===== config.mk =====
export PLATFORM = asap7
export DESIGN_NAME = led_breath_pwm
export DESIGN_NICKNAME = d
export VERILOG_FILES = /design/src/rtl/led_breath_pwm.sv
export SDC_FILE = /design/constraint.sdc
export NUM_CORES = 1
export LEC_CHECK = 0
export ABC_AREA = 1
export BUFFER_PORTS_ARGS = -buffer_cell BUFx2_ASAP7_75t_R
export CORE_UTILIZATION = 30
export CORNER = TC
export DETAILED_ROUTE_END_ITERATION = 12
export SETUP_SLACK_MARGIN = 10.0
export SYNTH_ARGS = -nofsm -noshare
export SYNTH_HDL_FRONTEND = slang
export SYNTH_SLANG_ARGS = --single-unit

===== constraint.sdc =====
# times in ps, capacitances in fF
create_clock -name CLK -period 283 [get_ports CLK]
set_input_delay 14.15 -clock CLK [delete_from_list [all_inputs] [get_ports CLK]]
set_output_delay 14.15 -clock CLK [all_outputs]
set_load 1 [all_outputs]

===== src/rtl/led_breath_pwm.sv =====
// led_breath_pwm
//   LED driver that turns the square-wave request from the blink stage into a
//   linear fade in / fade out. A prescaler paces the brightness ramp, a small
//   FSM walks the brightness level between 0 and full scale, and a free-running
//   PWM counter converts the level into a registered duty-cycled LED drive.
module led_breath_pwm #(
  parameter int PWM_BITS = 8,
  parameter int STEP_DIV = 4096
) (
  input  logic                CLK,
  input  logic                RST,
  input  logic                BLINK_IN,
  input  logic                EN,
  output logic                LED,
  output logic [PWM_BITS-1:0] LEVEL,
  output logic                BUSY
);

  // Prescaler needs at least one bit even when every clock is a step.
  localparam int PRESC_W = (STEP_DIV > 1) ? $clog2(STEP_DIV) : 1;

  localparam logic [PWM_BITS-1:0] LVL_MAX    = {PWM_BITS{1'b1}};
  localparam logic [PWM_BITS-1:0] LVL_ZERO   = {PWM_BITS{1'b0}};
  localparam logic [PWM_BITS-1:0] LVL_ONE    = PWM_BITS'(1);
  localparam logic [PRESC_W-1:0]  PRESC_LAST = PRESC_W'(STEP_DIV - 1);
  localparam logic [PRESC_W-1:0]  PRESC_ONE  = PRESC_W'(1);
  localparam logic [PRESC_W-1:0]  PRESC_ZERO = {PRESC_W{1'b0}};

  typedef enum logic [1:0] {
    ST_OFF  = 2'd0,
    ST_UP   = 2'd1,
    ST_ON   = 2'd2,
    ST_DOWN = 2'd3
  } state_t;

  state_t                state_q,   state_d;
  logic [PWM_BITS-1:0]   level_q,   level_d;
  logic [PRESC_W-1:0]    presc_q,   presc_d;
  logic [PWM_BITS-1:0]   pwm_cnt_q, pwm_cnt_d;
  logic                  req_q;
  logic                  busy_q,    busy_d;
  logic                  led_q,     led_d;
  logic                  tick_s;

  // Single-flop capture of the request level; the FSM only ever looks at req_q.
  always_ff @(posedge CLK) begin
    if (RST) begin
      req_q <= 1'b0;
    end else begin
      req_q <= BLINK_IN;
    end
  end

  // Prescaler next value: count 0..STEP_DIV-1 and wrap; tick marks the last count.
  always_comb begin
    tick_s  = 1'b0;
    presc_d = presc_q;
    if (presc_q == PRESC_LAST) begin
      tick_s  = 1'b1;
      presc_d = PRESC_ZERO;
    end else begin
      tick_s  = 1'b0;
      presc_d = presc_q + PRESC_ONE;
    end
  end

  // Prescaler register.
  always_ff @(posedge CLK) begin
    if (RST) begin
      presc_q <= PRESC_ZERO;
    end else begin
      presc_q <= presc_d;
    end
  end

  // Ramp FSM next state and level; a direction reversal takes priority over a
  // tick so the level holds for that cycle instead of stepping the old way.
  always_comb begin
    state_d = state_q;
    level_d = level_q;
    case (state_q)
      ST_OFF: begin
        level_d = LVL_ZERO;
        if (req_q) begin
          state_d = ST_UP;
        end else begin
          state_d = ST_OFF;
        end
      end
      ST_UP: begin
        if (!req_q) begin
          state_d = ST_DOWN;
        end else if (tick_s) begin
          level_d = level_q + LVL_ONE;
          if (level_d == LVL_MAX) begin
            state_d = ST_ON;
          end else begin
            state_d = ST_UP;
          end
        end else begin
          state_d = ST_UP;
        end
      end
      ST_ON: begin
        level_d = LVL_MAX;
        if (!req_q) begin
          state_d = ST_DOWN;
        end else begin
          state_d = ST_ON;
        end
      end
      ST_DOWN: begin
        if (req_q) begin
          state_d = ST_UP;
        end else if (tick_s) begin
          level_d = level_q - LVL_ONE;
          if (level_d == LVL_ZERO) begin
            state_d = ST_OFF;
          end else begin
            state_d = ST_DOWN;
          end
        end else begin
          state_d = ST_DOWN;
        end
      end
      default: begin
        state_d = ST_OFF;
        level_d = LVL_ZERO;
      end
    endcase
    busy_d = (state_d == ST_UP) || (state_d == ST_DOWN);
  end

  // FSM, level and busy registers; busy is updated on the same edge as the state.
  always_ff @(posedge CLK) begin
    if (RST) begin
      state_q <= ST_OFF;
      level_q <= LVL_ZERO;
      busy_q  <= 1'b0;
    end else begin
      state_q <= state_d;
      level_q <= level_d;
      busy_q  <= busy_d;
    end
  end

  // PWM compare: full scale is forced to 100% duty since the counter never exceeds MAX.
  always_comb begin
    pwm_cnt_d = pwm_cnt_q + LVL_ONE;
    led_d     = EN & ((level_q == LVL_MAX) | (pwm_cnt_q < level_q));
  end

  // PWM counter and registered LED drive.
  always_ff @(posedge CLK) begin
    if (RST) begin
      pwm_cnt_q <= LVL_ZERO;
      led_q     <= 1'b0;
    end else begin
      pwm_cnt_q <= pwm_cnt_d;
      led_q     <= led_d;
    end
  end

  assign LED   = led_q;
  assign LEVEL = level_q;
  assign BUSY  = busy_q;

endmodule


==> results of run 1 <==
[cell families after synthesis]
group,count (synthesis)
AND/OR/NAND/NOR,104
XOR/XNOR,10
flip-flops,32
buffers and inverters,39
adder cells (fa/ha/maj),1
AO/OA/AOI/OAI,53
[critical path, cell delays in order (launching register included)]
cell and delay [ps]:
DFFHQNx1 74, NOR2x2 21, NAND2x2 22, NOR2x2 20, INVx4 14, NOR2x2 18, OAI21x1 23, BUFx6f 23
INVx5 11, AOI211x1 15
[state kept, by name (all words and copies together), names as in the netlist]
signal,cells
pwm_cnt_q,8
LED,1
BUSY,1
req_q,1
presc_q,12
state_q,1
LEVEL,8
[layout by cell type, fill, tap and decap left out, drive strengths merged]
cell    count
XOR2       10
NAND3       4
NOR3        3
NAND2      31
INV        35
OA22        1
AO21       11
OAI21      10
AO22        1
AND3       17
AND2       12
AND4        1
AOI21      17
NOR2       31
OR2         1
BUF        41
DFFHQN     32
OAI22       1
MAJ         1
AOI211      1
OA21        9
OA211       2
OR3         4
[power groups by stage]
stage	sequential [mW]	clock, mW	combinational [mW]
floorplan	0.171	0	0.154
global placement	0.177	0	0.184
detailed placement	0.177	0	0.184
CTS	0.171	0.122	0.191
global route	0.171	0.124	0.202
finish	0.170	0.120	0.193
[per-stage QoR]
step           hold WS [ps]  instance area, µm²  setup WS [ps]  power [mW]  util [%]
2_1_floorplan          21.2                29.0           23.5       0.326         -
3_3_place_gp           38.4                32.6           14.9       0.361      34.4
3_5_place_dp           38.7                32.6           12.1       0.361      34.4
4_1_cts                9.24                34.3           14.9       0.483      36.1
5_1_grt                8.76                34.6           11.5       0.498      36.4
6_report               10.6                34.6           21.0       0.483      36.4
[worst max path at each step]
stage | from | end | slack (ps)
after detailed placement | presc_q[0]$_SDFF_PP0_ | LEVEL[2]$_SDFFE_PP0P_ | 12
after global placement | presc_q[0]$_SDFF_PP0_ | LEVEL[2]$_SDFFE_PP0P_ | 15
after CTS | presc_q[0]$_SDFF_PP0_ | presc_q[11]$_SDFF_PP0_ | 15
after global routing | presc_q[0]$_SDFF_PP0_ | LEVEL[2]$_SDFFE_PP0P_ | 11
after floorplan | state_q[1]$_SDFF_PP0_ | LEVEL[7]$_SDFFE_PP0P_ | 23
final | presc_q[2]$_SDFF_PP0_ | LEVEL[2]$_SDFFE_PP0P_ | 21
[layer usage]
| layer | up-vias | wire length, µm |
|---|---|---|
| M7 | - | 0 |
| M1 | 839 | - |
| M5 | 0 | 13 |
| M3 | 75 | 241 |
| M2 | 1025 | 201 |
| M6 | 0 | 0 |
| M4 | 14 | 37 |
[layout make-up]
cell class | count | area, µm² | area share, %
multi-input combinational | 168 | 17.6 | 51.0
sequential | 32 | 9.33 | 27.0
timing repair buffer | 34 | 2.77 | 8.02
tap | 72 | 2.10 | 6.08
inverter | 34 | 1.65 | 4.77
clock buffer | 7 | 1.01 | 2.91
clock inverter | 1 | 0.0729 | 0.211
[timing repair]
item | CTS | global route
gates resized for setup | 0 | 1
endpoints found under the setup margin | 7 | 3
hold buffers | 5 | 0
setup buffers | 2 | 2
pin swaps | 1 | 0
hold endpoints to repair | 6 | 0
==> metrics.cfg, run 1 <==
[yosys]
synth-xor-area-share_pct = 5.53
synth_area_leaders = DFFHQNx1 32%, NAND2x1 9.0%, NOR2x1 7.8%, AOI21x1 6.8%, XOR2x2 5.5%
yosys_warnings = 1
synth_cells = 239
ys_seq_area_share_pct = 32.2
synth_most_common_cell = DFFHQNx1
postSynthAreaPerCell_um2 = 0.121
synth_compound_area_share_pct = 20.2
synthAdderAreaFrac_pct = 0.452
ys_seq_elements = 32
syn_area_um2 = 29.0
synthFlopType = DFFHQNx1
yosys-top-cells-count = 32 x DFFHQNx1, 30 x NAND2x1, 29 x INVx1
synth_top_cell_by_area = DFFHQNx1
ys_async_sr_fraction_pct = 0
netlist.area_leader.share_pct = 32.2
synth_comb_area_leader = simple AND/OR/NAND/NOR gates
synth_nets = 243
synth-simple-area-share_pct = 34.4
synth_cell_types = 31

[route]
ant_nets = 0
drt-total-wl_um = 494
drt-initial-drc-count = 17
via_per_inst = 5.61
detail_route.wl_per_cell_um = 1.42
first_pass_iters = 2
via_count = 1953
drc = 0

[clock_tree]
cts_buffers = 5
cts_root_buffer = BUFx2
cts_tree = done
clk_pin_slew_ps = 37
cts_buffer_depth = 2
clkLatencyLatePin_ps = 54
cts.sinks = 32
cts_max_level = 2

[timing]
min_period_ps = 262
hold_violations = 0
max-slew-margin-rel_pct = 75.6
drv_slew = 0
rsz0062_at_grt = false
tightest_slew_ps = 78.0
tns_ps = 0
clock.fmax_mhz = 3820
period_share_pct = 92.6
finClkSkew_ps = 5.95
setup_violations = 0

[power_and_ir_drop]
p_switching_uw = 169
power_leakage_nw = 29.6
ir_drop_uv = 3810
seq_power_share_pct = 35.3
clock_power_share_pct = 24.8
power.density_mw_per_mm2 = 14000
pwr-share-comb_pct = 39.9
internal-power_uw = 314
swShare_pct = 34.9

[global_routing]
grt_pass1_vias = 1873
busiest_layer = M2
grtUsagem2_pct = 10.3
grt_first_pass_wirelength_um = 822
use_m3_pct = 9.18
grt_usage_pct = 4.57
grt_max_degree = 16
overflow = 0
grtUsagem4_pct = 1.31

[setup_path]
endpoint_kind = flop
reg2regPathDepth = 9
required_ps = 320
crit_fanout = 7
arrival_ps = 299
r2r_slack_ps = 21
r2r-start = presc_q[2]$_SDFF_PP0_
critPathKind = flop to flop
cp-start-kind = flop
regToRegEndpoint = LEVEL[2]$_SDFFE_PP0P_

[floorplanning]
die_x_um = 11.8
dieArea_um2 = 140
num_rows = 36
core-area_um2 = 95.0
initial_utilization_pct = 30.5
pin_count = 14
die_y_um = 11.8

[placement]
port_buffers = 13
dp.cells = 331
gp_congestion = 0.530
hpwl_um = 390

[finish]
stdcell_count = 348
diodes = 0
nets = 279
drive_above_1_share_pct = 32.6
syn_to_final_growth_pct = 19.2
num-fill-cells = 450

[status]
status = finished, final reports clean

[hold_path]
min_delay_path_depth = 4
min_from = BLINK_IN
hold_end = req_q$_SDFF_PP0_
hp-class = input pin to flop

[flow_run]
cap_violations = 0

No activity file was read; power rests on OpenSTA's default activity.
==> run 2, diff against run 1 <==
CORE_MARGIN = 0.75   (was not set)
==> run 2 against run 1 <==
  * Combinational power is 4% higher
  * Via count is 0.36% higher
  * Sequential power hardly changed
  * Count of clock-buffer cells in the layout stayed put
  * Cell area is 0.51% lower
  * Setup slack worse by 0.95 ps
  * Sequential cell count stayed put
  * Maximum frequency is 0.36% lower
  * Clock skew is 1.3 ps lower
  * Highest routed layer unchanged
  * Core utilization is 0.18 points lower
==> metrics.cfg, run 2 (synthesized netlist as in run 1, its figures left out) <==
[finish]
regMostFlops = presc_q
drive_above_1_share_pct = 33.8
stdcell_count = 350
diodes = 0
largest_reg_flops = 12
stdcell_area_um2 = 34.4
final_cell_mix = 31 x DFFHQNx1, 30 x NAND2x1, 29 x INVx1
syn_to_final_growth_pct = 18.6
nets = 281
final_common_cell = DFFHQNx1

[power_and_ir_drop]
internal-power_uw = 283
seq_power_share_pct = 38.0
pwr-share-comb_pct = 44.3
p_total_uw = 453
power_leakage_nw = 29.1
p_switching_uw = 170
ir_drop_uv = 3290
power.density_mw_per_mm2 = 13200
swShare_pct = 37.6
clock_power_share_pct = 17.8

[placement]
gp_congestion = 0.575
dpl_cell_area_um2 = 32.6
hpwl_um = 410
port_buffers = 13
dp.cells = 331

[global_routing]
busiest_layer = M3
overflow = 0
grtUsagem2_pct = 11.7
grt_max_degree = 14
grtUsagem4_pct = 1.48
use_m3_pct = 11.8
grt_pass1_vias = 1942
grt_usage_pct = 5.53
grt_first_pass_wirelength_um = 886

[floorplanning]
pin_count = 14
core-area_um2 = 95.0
dieArea_um2 = 128
die_y_um = 11.3
num_rows = 36
initial_utilization_pct = 30.5
die_x_um = 11.3

[setup_path]
cp-start-kind = flop
critPathKind = flop to flop
cp_cell_sequence = NAND2x1, NOR2x1, NAND2x1, XOR2x2, AND2x2, OA21x2, AOI21x1
endpoint_kind = flop
r2r_slack_ps = 20
reg2regPathDepth = 7
max_stage_delay_ps = 77
crit_start = LEVEL[0]$_SDFFE_PP0P_
crit_family = simple AND/OR/NAND/NOR gates
critical_path_depth = 7
required_ps = 322
crit_slowest_cell = DFFHQNx2
arrival_ps = 302
crit_top_cell = NAND2x1
r2r-start = LEVEL[0]$_SDFFE_PP0P_
crit_fanout = 4
cp-endpoint = LEVEL[5]$_SDFFE_PP0P_
regToRegEndpoint = LEVEL[5]$_SDFFE_PP0P_
cp_num_buf_inv = 0

[timing]
setup_violations = 0
period_share_pct = 92.9
max-slew-margin-rel_pct = 77.9
hold_violations = 0
tightest_slew_ps = 70.8
finClkSkew_ps = 4.65
clock.fmax_mhz = 3800
min_period_ps = 263
rsz0062_at_grt = false
fin_hold_ws_ps = 12.3
tns_ps = 0
drv_slew = 0

[route]
detail_route.wl_per_cell_um = 1.49
drt-initial-drc-count = 25
drc = 0
drt-total-wl_um = 521
via_count = 1960
ant_nets = 0
first_pass_iters = 2
via_per_inst = 5.60

[clock_tree]
cts_tree = done
cts_max_level = 2
cts_buffer_depth = 2
cts_root_buffer = BUFx2
clkLatencyLatePin_ps = 52
cts_buffers = 5
cts.sinks = 32
clk_pin_slew_ps = 33

[flow_run]
cap_violations = 0

[status]
status = finished, final reports clean

[hold_path]
hp-class = input pin to flop

==> run 2: how the worst min path moves through the flow <==
stage | startpoint | end | slack, ps | cells past startpoint
after global placement | BLINK_IN | req_q$_SDFF_PP0_ | 38 | 2
after global routing | BLINK_IN | req_q$_SDFF_PP0_ | 11 | 4
after CTS | RST | pwm_cnt_q[0]$_SDFF_PP0_ | 11 | 3
final | BLINK_IN | req_q$_SDFF_PP0_ | 12 | 4
after floorplan | BLINK_IN | req_q$_SDFF_PP0_ | 21 | 1
after detailed placement | BLINK_IN | req_q$_SDFF_PP0_ | 39 | 2
==> run 2: repair_timing <==
item                                    CTS  global route
endpoints found under the setup margin    7             7
setup buffers                             2             3
hold buffers                              6             0
resized for setup                         0             3
hold endpoints to repair                  5             0
pin swaps                                 1             4
==> run 2: routing by layer <==
layer	up-vias	share of wire, %	wire, µm
M1	843	-	-
M2	1039	40	208
M3	61	52	271
M4	17	5.4	28
M5	0	2.3	12
M6	0	0	0
M7	-	0	0
==> run 2: cell type report <==
class	instances	area, µm²
clock buffers	7	0.598
clock inverters	1	0.0729
fillers	500	60.6
inverters	34	1.65
multi-input cells	168	17.7
flip-flops and latches	32	9.35
well taps	72	2.10
repair buffers	36	2.93
==> run 2: through the flow <==
step / util, % / worst slack, ps
4_1_cts: 35.8 / 11.5
2_1_floorplan: - / 23.5
6_report: 36.2 / 20.0
3_3_place_gp: 34.4 / 14.9
5_1_grt: 36.2 / 11.1
3_5_place_dp: 34.4 / 10.8
==> run 2: worst register-to-register path: cells and delay by family (launching register included) <==
family	cells	stage delay [ps]
DFF	1	77
and+or+nand+nor	4	100
AOI/OAI and AO/OA	2	35
xor gates and xnor gates	1	37
==> run 2: power by group through the flow <==
stage               Clock [mW]  Combinational (mW)  Sequential, mW
global placement             0               0.184           0.177
CTS                     0.0822               0.191           0.171
floorplan                    0               0.154           0.171
detailed placement           0               0.185           0.177
global route            0.0867               0.210           0.173
finish                  0.0806               0.200           0.172
==> run 3, diff against run 2 <==
CORE_UTILIZATION = 39   (was 30)
==> run 3 against run 2 <==
  * Highest routed layer unchanged
  * Core utilization up 11 points
  * Final cell count down 4.3%
  * Critical path type unchanged
  * Sequential share of layout area up 0.62 points
  * Die area down 20%
  * Wire length down 5.6%
  * Global-route usage up 0.91 points
  * Sequential power about the same
  * Non-clock buffer count down 5
  * Maximum frequency up 0.58%
  * Total power down 3.6%
  * Critical endpoint is now state_q[1]$_SDFF_PP0_
==> metrics.cfg, run 3 (synthesized netlist as in run 1, its figures left out) <==
[timing]
fin_hold_ws_ps = 13.2
period_share_pct = 92.4
max-slew-margin-rel_pct = 76.3
min_period_ps = 261
tightest_slew_ps = 75.8
finClkSkew_ps = 5.27
tns_ps = 0
drv_slew = 0
rsz0062_at_grt = true
clock.fmax_mhz = 3820
setup_violations = 0
hold_violations = 0

[floorplanning]
die_x_um = 10.1
pin_count = 14
num_rows = 31
die_y_um = 10.1
core-area_um2 = 71.9
initial_utilization_pct = 40.4
dieArea_um2 = 102

[global_routing]
grt_first_pass_wirelength_um = 815
overflow = 0
use_m3_pct = 11.7
grtUsagem4_pct = 1.58
grtUsagem2_pct = 15.6
grt_usage_pct = 6.43
busiest_layer = M2
grt_max_degree = 16
grt_pass1_vias = 1825

[clock_tree]
clk_pin_slew_ps = 31
cts_buffers = 5
cts.sinks = 32
cts_max_level = 2
postCtsSetupRepairBufs = 0
cts_root_buffer = BUFx2
cts_tree = done
clkLatencyLatePin_ps = 51
cts_resized = 0
cts_buffer_depth = 2

[setup_path]
cp-start-kind = flop
max_stage_delay_ps = 72
crit_fanout = 5
cp_cell_sequence = NOR2x1, NAND2x1, NOR3x1, XOR2x2, NOR2x1, NAND3x1, AOI21x1
crit_family = simple AND/OR/NAND/NOR gates
endpoint_kind = flop
critPathKind = flop to flop
crit_top_cell = NOR2x1
required_ps = 320
cp_num_buf_inv = 0
arrival_ps = 298
crit_slowest_cell = DFFHQNx1

[finish]
utilization_pct = 46.7
largest_reg_flops = 12
final_common_cell = DFFHQNx1
diodes = 0
syn_to_final_growth_pct = 15.7
drive_above_1_share_pct = 31.1
final_cell_mix = 32 x DFFHQNx1, 30 x NAND2x1, 29 x INVx1
stdcell_count = 335
regMostFlops = presc_q
nets = 277

[power_and_ir_drop]
power_leakage_nw = 28.5
ir_drop_uv = 2760
power.density_mw_per_mm2 = 13000
p_total_uw = 437

[route]
drt-m2-wl_um = 221
detail_route.wl_per_cell_um = 1.47
via_per_inst = 5.81
drc = 0
first_pass_iters = 2
dr_wl_m4_um = 32
drt-total-wl_um = 492
via_count = 1947
drt-initial-drc-count = 13
dr_wl_m3_um = 221
ant_nets = 0

[hold_path]
hp-class = input pin to flop

[placement]
hpwl_um = 384
gp_congestion = 0.584
port_buffers = 13
dp.cells = 322

[status]
status = finished, final reports clean

[flow_run]
cap_violations = 0

## run 3: changes by cell type in the layout (fill, tap and decap cells not counted), sizes merged
cell,change
BUF,-5
INV,-1
OAI21,+1
## run 3: repair_timing
action                                  CTS  global route
endpoints found under the setup margin    1             3
endpoints found under the hold margin     5             0
pin swaps                                 1             1
hold buffers                              5             0
gates cloned                              1             0
## run 3: final timing paths
| check | start | to | slack [ps] | cells after the start |
|---|---|---|---|---|
| worst min-delay path | BLINK_IN | req_q$_SDFF_PP0_ | 13 | 4 |
| worst max register to register | LEVEL[0]$_SDFFE_PP0P_ | state_q[1]$_SDFF_PP0_ | 22 | 7 |
| worst max-delay path | LEVEL[0]$_SDFFE_PP0P_ | state_q[1]$_SDFF_PP0_ | 22 | 7 |
| worst min register to register | presc_q[11]$_SDFF_PP0_ | presc_q[11]$_SDFF_PP0_ | 54 | 1 |
## run 3: routing by layer
layer	share of wire (%)	vias up
M1	-	836
M2	45	1037
M3	45	62
M4	6.5	12
M5	3.3	0
M6	0	0
M7	0	-
## run 3: power breakdown
part / leakage, nW / total (mW) / switching, mW / internal (mW)
Sequential: 7.12 / 0.170 / 0.0171 / 0.153
Clock: 0.716 / 0.0796 / 0.0434 / 0.0362
Combinational: 20.7 / 0.187 / 0.101 / 0.0857
Total: 28.5 / 0.437 / 0.162 / 0.275
## run 3: area by class of cell
type | count | area [µm²]
fillers | 412 | 38.3
flip-flops and latches | 32 | 9.33
well taps | 62 | 1.81
clock buffers | 7 | 0.642
inverters | 34 | 1.65
repair buffers | 31 | 2.45
multi-input cells | 169 | 17.7
## run 3: tightest hold or removal path, stage by stage
cell and delay [ps]:
BUFx2 15, BUFx2 17, BUFx2 17, AND2x2 19
## run 3: metrics by stage
step,setup slack [ps],cell area [µm²]
2_1_floorplan,23.5,29.0
3_3_place_gp,13.3,32.4
3_5_place_dp,13.6,32.4
4_1_cts,20.3,33.6
5_1_grt,7.24,33.6
6_report,21.5,33.6
